File: src/rtl/pixel_assembler.sv
// pixel_assembler: shifts decoded bits into GRB pixel words, queues them with frame index, flags frame boundaries.
module pixel_assembler #(
  parameter int BITS_PER_PIXEL = 24,
  parameter int FIFO_DEPTH     = 4,
  parameter int INDEX_WIDTH    = 10
) (
  input  logic                      i_clk,
  input  logic                      i_reset,
  input  logic                      i_decode_bit,
  input  logic                      i_shift_en,
  input  logic                      i_treset,
  output logic [BITS_PER_PIXEL-1:0] o_pixel_data,
  output logic [INDEX_WIDTH-1:0]    o_pixel_index,
  output logic                      o_pixel_valid,
  input  logic                      i_pixel_ready,
  output logic                      o_frame_end,
  output logic                      o_frame_err,
  output logic                      o_overflow
);
  localparam int AW = $clog2(FIFO_DEPTH);
  localparam int CW = $clog2(BITS_PER_PIXEL);
  localparam int EW = BITS_PER_PIXEL + INDEX_WIDTH;
  logic [BITS_PER_PIXEL-1:0] shift_q, word;
  logic [CW-1:0]             bit_cnt;
  logic [INDEX_WIDTH-1:0]    pix_idx;
  logic                      treset_q, tr_edge, cap, complete, full, pop, push, head_ok;
  logic [AW:0]               wr_ptr, rd_ptr, rd_next;
  logic [EW-1:0]             mem [FIFO_DEPTH];
  assign tr_edge  = i_treset & ~treset_q;
  assign cap      = i_shift_en & ~tr_edge;
  assign complete = cap & (bit_cnt == CW'(BITS_PER_PIXEL - 1));
  assign word     = {shift_q[BITS_PER_PIXEL-2:0], i_decode_bit};
  assign pop      = o_pixel_valid & i_pixel_ready;
  assign full     = (wr_ptr - rd_ptr) == (AW+1)'(FIFO_DEPTH);
  assign push     = complete & (~full | pop);
  assign rd_next  = rd_ptr + {{AW{1'b0}}, pop};
  // Head becomes visible only once written on an earlier edge, giving the registered one-cycle latency.
  assign head_ok  = rd_next != wr_ptr;
  always_ff @(posedge i_clk) begin
    if (push) mem[wr_ptr[AW-1:0]] <= {pix_idx, word};
  end
  always_ff @(posedge i_clk) begin
    if (i_reset) begin
      shift_q       <= '0;
      bit_cnt       <= '0;
      pix_idx       <= '0;
      treset_q      <= 1'b0;
      wr_ptr        <= '0;
      rd_ptr        <= '0;
      o_pixel_valid <= 1'b0;
      o_pixel_data  <= '0;
      o_pixel_index <= '0;
      o_frame_end   <= 1'b0;
      o_frame_err   <= 1'b0;
      o_overflow    <= 1'b0;
    end else begin
      treset_q    <= i_treset;
      o_frame_end <= tr_edge;
      o_frame_err <= tr_edge & (bit_cnt != '0);
      if (tr_edge) begin
        shift_q <= '0;
        bit_cnt <= '0;
        pix_idx <= '0;
      end else if (cap) begin
        shift_q <= word;
        bit_cnt <= complete ? '0 : bit_cnt + 1'b1;
        if (complete) pix_idx <= (pix_idx == '1) ? pix_idx : pix_idx + 1'b1;
      end
      if (push) wr_ptr <= wr_ptr + 1'b1;
      rd_ptr <= rd_next;
      if (complete & full & ~pop) o_overflow <= 1'b1;
      o_pixel_valid <= head_ok;
      {o_pixel_index, o_pixel_data} <= head_ok ? mem[rd_next[AW-1:0]] : '0;
    end
  end
endmodule

File: config.mk
export PLATFORM = ihp-sg13g2
export DESIGN_NAME = pixel_assembler
export DESIGN_NICKNAME = d
export VERILOG_FILES = /design/src/rtl/pixel_assembler.sv
export SDC_FILE = /design/constraint.sdc
export NUM_CORES = 1
export LEC_CHECK = 0
export ABC_AREA = 1
export BUFFER_PORTS_ARGS = -buffer_cell sg13g2_buf_2
export CAP_MARGIN = 25
export CELL_PAD_IN_SITES_DETAIL_PLACEMENT = 1
export CELL_PAD_IN_SITES_GLOBAL_PLACEMENT = 2
export CORE_MARGIN = 35
export CORE_UTILIZATION = 35
export CTS_BUF_LIST = sg13g2_buf_16
export DETAILED_ROUTE_END_ITERATION = 8
export PLACE_DENSITY_LB_ADDON = 0.1
export SLEW_MARGIN = 20
export SYNTH_ARGS = -nofsm -noshare
export SYNTH_HDL_FRONTEND = slang
export SYNTH_SLANG_ARGS = --single-unit
File: constraint.sdc
create_clock -name i_clk -period 1.5 [get_ports i_clk]
set_input_delay 0.225 -clock i_clk [delete_from_list [all_inputs] [get_ports i_clk]]
set_output_delay 0.225 -clock i_clk [all_outputs]
set_load 0.02 [all_outputs]
; Yosys cells after proc, flatten, opt, wreduce, memory -nomap -nowiden
; Memory sizes are Yosys's and may differ from the RTL's. A register that Yosys moved wholly into a read port is not among the register bits.
; Index checks and enable logic that the tools add are counted.
[classes]
add_sub_neg = 5
eq_ne = 4
muxes = 3
n_bitwise = 15
n_reduce_logical = 4
[ops]
columns = op, count
row1 = $add A10 B1 Y10 const B, 1
row2 = $eq A10 B10 Y1 const B, 1
row3 = $and A1 B1 Y1, 8
row4 = $not A1 Y1, 6
row5 = $add A5 B1 Y5 const B, 1
row6 = $eq A5 B5 Y1 const B, 1
row7 = $mux W5, 1
row8 = $reduce_bool A5 Y1, 1
row9 = $reduce_or A2 Y1, 2
row10 = $add A3 B1 Y3, 1
row11 = $add A3 B1 Y3 const B, 1
row12 = $eq A3 B3 Y1 const B, 1
row13 = $ne A3 B3 Y1, 1
row14 = $reduce_and A3 Y1, 1
row15 = $sub A3 B3 Y3, 1
row16 = $mux W1, 2
row17 = $or A1 B1 Y1, 1
[word_totals]
regBits = 49
ram_bits = 136
input_bits = 6
out_inout_bits = 38
memories = 1
[mem_list]
columns = memory, words, word_bits, rd, rd_clocked_by_memory_dff, wr, line_no
row1 = mem, 4, 34, 1, 1, 1, 28  ; logic [EW-1:0] mem [FIFO_DEPTH];

; Longest topological paths before layout
; Gate-level depths: netlist of the first run.
[logic_depth]
depth_word = 8
depth_mapped = 12
depth_no_buf = 10

; Least setup slack after synthesis of the first run
; No wires, ideal clock.
[synth_path]
path_kind = input to register
startpoint = in i_shift_en
endpoint = mem mem[0][26] (netlist bit)
setup_time_ns = 0.127
arrival_time_ns = 1.275
required_ns = 1.373
slack_ns = 0.098
cell_stages = 11
n_path_buf = 5
cell_sequence = buf_4 > inv_2 > nor2_2 > nand3_1 > nor3_2 > buf_2 > nand4_1 > buf_2 > buf_8 > buf_8 > o21ai_1
[synth_via]
elab_chain_cells = 5
[synth_lines]
columns = item, line_no
row1 = start: declaration, 10  ; input logic i_shift_en,
row2 = $and A1 B1 Y1, 30  ; assign cap = i_shift_en & ~tr_edge;
row3 = $and A1 B1 Y1, 31  ; assign complete = cap & (bit_cnt == CW'(BITS_PER_PIXEL - 1));
row4 = $and A1 B1 Y1, 35  ; assign push = complete & (~full | pop);
row5 = $mux W1, 40  ; if (push) mem[wr_ptr[AW-1:0]] <= {pix_idx, word};
row6 = $mux W1 (not written as such), 40
row7 = end: declaration, 28
; No other way between the ends.

; Final worst setup path of the first run
[layout_path]
startpoint = reg rd_ptr[0]
endpoint = mem mem[0][28] (netlist bit)
[layout_via]
elab_chain_cells = 7
[layout_lines]
columns = item, line_no
row1 = start: declaration, 27  ; logic [AW:0] wr_ptr, rd_ptr, rd_next;
row2 = start signal: assignment, 70  ; rd_ptr <= rd_next;
row3 = $sub A3 B3 Y3, 34  ; assign full = (wr_ptr - rd_ptr) == (AW+1)'(FIFO_DEPTH);
row4 = $eq A3 B3 Y1, 34
row5 = $not A1 Y1, 35
row6 = $or A1 B1 Y1, 35
row7 = $and A1 B1 Y1, 35
row8 = $mux W1, 40
row9 = $mux W1 (not written as such), 40
; No other way between the ends.

==> metrics.txt, run 1 <==
fraction of layout cells with a size suffix above 1=around an eighth; Die Y=between 200 and 300 µm; tap cells=0; GRT Total Usage=between 5 and 6%; syn avg cell area=approximately 17 µm²; vias in the first global route=7930; GPL Wtd Cong=0.480; Remaining DRCs=0; CP dominant cell by count=buf_4; Reg clk slew, reported paths=0.02 ns; Synth area leader=dfrbpq_1; area grow syn2layout=25.5%; Hold EP=mem[2][0]; critical path capture point type=register; r2r endpoint=mem[0][28]; Setup crit start kind=register; Slowest Stage Delay on Critical Path=0.22 ns; I/O Buffers=between 40 and 50; most frequent cell after synthesis=nand2_1; CTS tree=done; clock root cell=buf_16; worst path cell trace=xor2_1 -> nor2_1 -> nand3b_1 -> buf_1 -> nand4_1 -> buf_4 -> buf_2 -> buf_4 -> nand2_1 -> o21ai_1; Netlist cell types=27; Arr. time, crit path=around 1.5 ns; Avg WL per Cell=24.3 µm; critical path required time=1.62 ns; Vias/cell=about 5.2; Post-DRT Antenna Nets=0; layout net count=1383; Crit-path slowest cell=dfrbpq_1; Worst VDD drop=about 0.012 V; CTS buffer count=33; R2R depth=10; final hold violation count=0; post-place setup slack=-0.0139 ns; Setup WS post-layout=0.0862 ns; WL Metal4=42 µm; I/O pin total=44; H-Tree Depth=2; r2r setup slk=about 0.086 ns; final clock skew=0.00492 ns; Yosys top cell area share=61.0%; clock latency on the worst-skew pair=~0.25 ns; WL final=about 33000 µm; Final period util=94.3%; Worst slew margin=between 90 and 100%; Pre-antenna DRT Iters=4; n_diodes=0; CTS sink count=219; sequential area share after synthesis=between 60 and 70%; worst min-delay path class=input pin to register; status=finished, final reports clean; # fillers=3307; delay-heaviest family, CP=buffers and inverters; Final Setup Violations=0; WHS Path Cells=3; Cells after Synth=about 1000; Die Width=294 µm; die footprint=approximately 86000 µm²; worst hold slack=about 0.16 ns; CP Class=register to register; max-fanout violation count=0; first-pass GRT wire length=about 52000 µm; synth top area cells=dfrbpq_1 61%, nand2_1 9.5%, o21ai_1 6.8%; cts-stage hold buffer count=0; Max Slew Vio Count=0; global route total overflow=0; Max FO, Critical Path=8; Buf/Inv on CP=4; largest net degree at the start of global routing=9; Worst Hold Launch=i_decode_bit; Longest Clk Path Bufs=3; antenna violations before repair=0; Yosys reg bits=between 200 and 250; core area=a little under 50000 µm²; Peak Freq=between 700 and 800 MHz; top cells by count, synth=229 x nand2_1, 219 x dfrbpq_1, 132 x o21ai_1; cell row count=58; Via Count=7100; Post-synth top flop=dfrbpq_1; max_cap viols=0; yosys warns=1; Worst-Margin Slew=approximately 0.21 ns; initial core utilization=a little over a third; LEAKAGE=about 1700 nW; Pwr Density=598 nW/µm²; hpwl dp=between 20000 and 30000 µm; Metal3 WL=roughly 15000 µm; Starting DRT DRC Count=between 200 and 250; r2r startpoint=rd_ptr[0]; Routed Metal2 length=between 15000 and 20000 µm; Syn Std Cell Area=17600 µm²; post-route minimum period=between 1 and 1.5 ns
==> what timing repair did <==
item	in CTS	in global routing
gates resized for setup	0	12
setup buffers	0	3
endpoints found under the hold margin	0	0
setup endpoints to repair	0	76
==> routing by layer <==
layer   track usage, %  part of all wire [%]
Metal5               0                     0
Metal4               0                  0.13
Metal3            8.61                    45
Metal2            12.0                    55
==> worst reg2reg max path, stage delays in order (launching register included) <==
cell      delay, ns
dfrbpq_1       0.22
xor2_1         0.13
nor2_1         0.10
nand3b_1       0.20
buf_1          0.12
nand4_1        0.05
buf_4          0.10
buf_2          0.13
buf_4          0.15
nand2_1        0.06
o21ai_1        0.04
==> logic make-up (layout without fill, tap and decap cells) <==
group                  Yosys count  count (layout)  share of synthesized area [%]
AND/OR/NAND/NOR                359             359                           15.8
AO/OA/AOI/OAI                  237             237                           12.6
flip-flops                     219             219                           61.0
buffers and inverters          159             302                           6.59
multiplexers                    33              33                           3.41
XOR/XNOR                         7               7                          0.578
other                            1             219                         0.0413
==> worst max-delay path by stage <==
| stage | startpoint | end | slack (ns) | cells after the start |
|---|---|---|---|---|
| final | rd_ptr[0] | mem[0][28] | 0.09 | 10 |
| after global routing | o_pixel_valid | mem[0][9] | -0.008 | 11 |
| after CTS | bit_cnt[1] | mem[0][5] | 0.08 | 9 |
| after detailed placement | i_treset | mem[0][6] | -0.01 | 11 |
| after global placement | i_treset | mem[0][10] | -0.02 | 12 |
| after floorplan | i_shift_en | mem[0][26] | 0.1 | 11 |
==> registers in the layout, indices dropped and copies added, names as in the netlist <==
| signal | cells |
|---|---|
| bit_cnt | 5 |
| treset_q | 1 |
| mem | 136 |
| o_frame_err | 1 |
| shift_q | 23 |
| wr_ptr | 3 |
| o_overflow | 1 |
| o_frame_end | 1 |
| o_pixel_valid | 1 |
| o_pixel_index | 10 |
| rd_ptr | 3 |
| o_pixel_data | 24 |
| pix_idx | 10 |
==> where the power goes <==
part / switching (mW) / total (mW) / internal [mW]
registers: 0.0172 / 7.98 / 7.96
clock network: 1.73 / 5.03 / 3.30
logic: 0.147 / 0.179 / 0.0328
==> final cells by class <==
cell class | instances | area (µm²) | share of cell area (%)
flip-flops and latches | 219 | 10700 | 48.6
multi-input cells | 636 | 5700 | 25.9
repair buffers | 177 | 1990 | 9.04
tie cells | 219 | 1590 | 7.21
clock buffers | 34 | 1540 | 6.99
inverters | 91 | 499 | 2.26
==> metrics by stage <==
stage	std cells	cell area, µm²	power, mW	setup TNS [ns]	util, %
2_1_floorplan	1233	19200	8.16	0	-
3_3_place_gp	1339	20400	8.21	-0.132	41.7
3_5_place_dp	1339	20400	8.21	-0.0361	41.7
4_1_cts	1373	22000	13.3	0	44.8
5_1_grt	1376	22100	13.5	-0.0158	45.0
6_report	1376	22100	13.2	0	45.0
==> placed cells by master (no fill, tap or decap) <==
master and instances:
and2_1 2, xor2_1 2, nand3_1 12, nand2b_2 1
inv_1 89, buf_4 22, o21ai_1 132, buf_1 56
buf_16 35, buf_2 75, nor2_2 1, nand2_2 3
nor2b_1 8, dfrbpq_1 218, nand2_1 227, nor3_2 2
xnor2_1 5, tiehi 219, a22oi_1 33, buf_8 23
mux2_1 33, nor4_1 1, inv_2 2, a21oi_1 72
nor3_1 12, dfrbpq_2 1, nand3b_1 1, nand2b_1 36
nand4_1 3, nor2_1 50
Note: power is estimated with default switching activity, not from simulation.
==> run 2, diff against run 1 <==
--- a/config.mk
+++ b/config.mk
@@ -8,13 +8,10 @@
 export ABC_AREA = 1
 export BUFFER_PORTS_ARGS = -buffer_cell sg13g2_buf_2
 export CAP_MARGIN = 25
-export CELL_PAD_IN_SITES_DETAIL_PLACEMENT = 1
-export CELL_PAD_IN_SITES_GLOBAL_PLACEMENT = 2
 export CORE_MARGIN = 35
 export CORE_UTILIZATION = 35
 export CTS_BUF_LIST = sg13g2_buf_16
 export DETAILED_ROUTE_END_ITERATION = 8
-export PLACE_DENSITY_LB_ADDON = 0.1
 export SLEW_MARGIN = 20
 export SYNTH_ARGS = -nofsm -noshare
 export SYNTH_HDL_FRONTEND = slang
==> metrics.txt, run 2 (synthesis gave the netlist of run 1 again) <==
Vias/cell=roughly 5.2; Reg power frac=between 60% and 70%; LEAKAGE=between 1500 and 2000 nW; final hold violation count=0; antenna violations before repair=0; post-route cell area=approximately 22000 µm²; layout net count=between 1000 and 1500; hpwl dp=approximately 23000 µm; clock latency on the worst-skew pair=about 0.25 ns; GRT Total Usage=approximately 4.6%; cell row count=58; critical path required time=between 1.5 and 2 ns; most common cell after layout, fill and taps aside=nand2_1; H-Tree Depth=2; Sw Ratio=14.0%; initial core utilization=35.8%; final clock skew=between 0.005 and 0.006 ns; Worst-Margin Slew=between 0.2 and 0.25 ns; clock root cell=buf_16; cts-stage hold buffer count=0; Post-DP Area=20200 µm²; Pint=11.3 mW; tap cells=0; Slowest Stage Delay on Critical Path=around 0.22 ns; clock share of power=a little under two fifths; GPL Wtd Cong=approximately 0.47; CTS tree=done; Final period util=about 93%; Via Count=between 7000 and 8000; post-placement cell count=~1300; Final Setup Violations=0; Setup crit start kind=register; die footprint=~86000 µm²; I/O pin total=44; global route total overflow=0; worst path cell trace=nand2_1 -> inv_1 -> nand3_1 -> nor3_2 -> nand2_2 -> inv_2 -> nand3_1 -> buf_4 -> buf_4 -> nand2_1 -> nand2_1; worst min-delay path class=input pin to register; largest net degree at the start of global routing=9; Worst VDD drop=0.0122 V; CP Class=register to register; Peak Freq=around 720 MHz; Sw Pwr=between 1.5 and 2 mW; area grow syn2layout=24.2%; Crit-path slowest cell=nor3_2; CP dominant cell by count=nand2_1; Max FO, Critical Path=8; RSZ-0062 raised after global routing=yes; Comb pwr share=1.3%; CTS buffer count=33; fraction of layout cells with a size suffix above 1=11.1%; Starting DRT DRC Count=approximately 240; max reg flops=roughly 140; max-fanout violation count=0; critical path capture point type=register; Post-DRT Antenna Nets=0; Die Width=roughly 300 µm; vias in the first global route=around 7500; Longest Clk Path Bufs=3; core area=49000 µm²; Remaining DRCs=0; Reg clk slew, reported paths=about 0.020 ns; Arr. time, crit path=approximately 1.5 ns; final core occ=~45%; Pwr Density=601 nW/µm²; post-route minimum period=approximately 1.4 ns; WL final=between 20000 and 30000 µm; status=finished, final reports clean; Avg WL per Cell=about 22 µm; Worst slew margin=between 90% and 100%; I/O Buffers=43; most frequent cells in the layout=226 x nand2_1, 219 x dfrbpq_1, 219 x tiehi; Final Non-Filler Cells=between 1000 and 1500; first-pass GRT wire length=approximately 48000 µm; Pre-antenna DRT Iters=5; Die Y=about 290 µm; n_diodes=0; Max Slew Vio Count=0; max_cap viols=0; CTS sink count=roughly 220
[run 2: timing repair]
action	CTS	global route
gates resized for setup	0	14
pin swaps	1	5
endpoints found under the setup margin	2	119
setup buffers	1	6
[run 2: per-stage QoR]
step	total power [mW]	setup slack [ns]	hold slack, ns	TNS [ns]
6_report	13.1	0.103	0.155	0
5_1_grt	13.4	-0.0532	0.138	-1.09
4_1_cts	13.2	0.0492	0.129	0
3_5_place_dp	8.21	-0.112	0.262	-2.93
3_3_place_gp	8.20	-0.0878	0.260	-1.58
2_1_floorplan	8.16	0.0976	0.243	0
[run 2: final cells by class]
type / instances / area (µm²)
inverters: 91 / 499
multi-input cells: 636 / 5710
fillers: 2930 / 27200
clock buffers: 34 / 1540
tie cells: 219 / 1590
repair buffers: 164 / 1760
flip-flops and latches: 219 / 10700
[run 2: worst max-delay path, delay by kind of cell, from the launching register on]
kind | cells | cell delay (ns)
buffers and inverters | 4 | 0.35
DFF | 1 | 0.20
and+or+nand+nor | 7 | 0.73
[run 2: metal layers]
layer / wire (µm) / vias up / part of all wire (%) / global-route usage (%)
Metal1: - / 3960 / - / -
Metal2: 16600 / 3050 / 55 / 11.1
Metal3: 13200 / 38 / 44 / 7.46
Metal4: 159 / 0 / 0.53 / 0
Metal5: 0 / - / 0 / 0
[run 2: worst paths after layout]
| path | slack [ns] | start | end | cells past startpoint |
|---|---|---|---|---|
| min reg2reg | 0.26 | treset_q | o_frame_end | 1 |
| min | 0.15 | i_reset | treset_q | 2 |
| max reg2reg | 0.10 | bit_cnt[1] | mem[2][20] | 11 |
| max | 0.10 | bit_cnt[1] | mem[2][20] | 11 |
[run 2: power by group through the flow]
stage	registers, mW	logic (mW)	clock network [mW]
detailed placement	8.04	0.164	0
CTS	7.98	0.165	5.05
global route	7.98	0.201	5.25
finish	7.98	0.171	4.97
floorplan	8.04	0.122	0
global placement	8.04	0.163	0
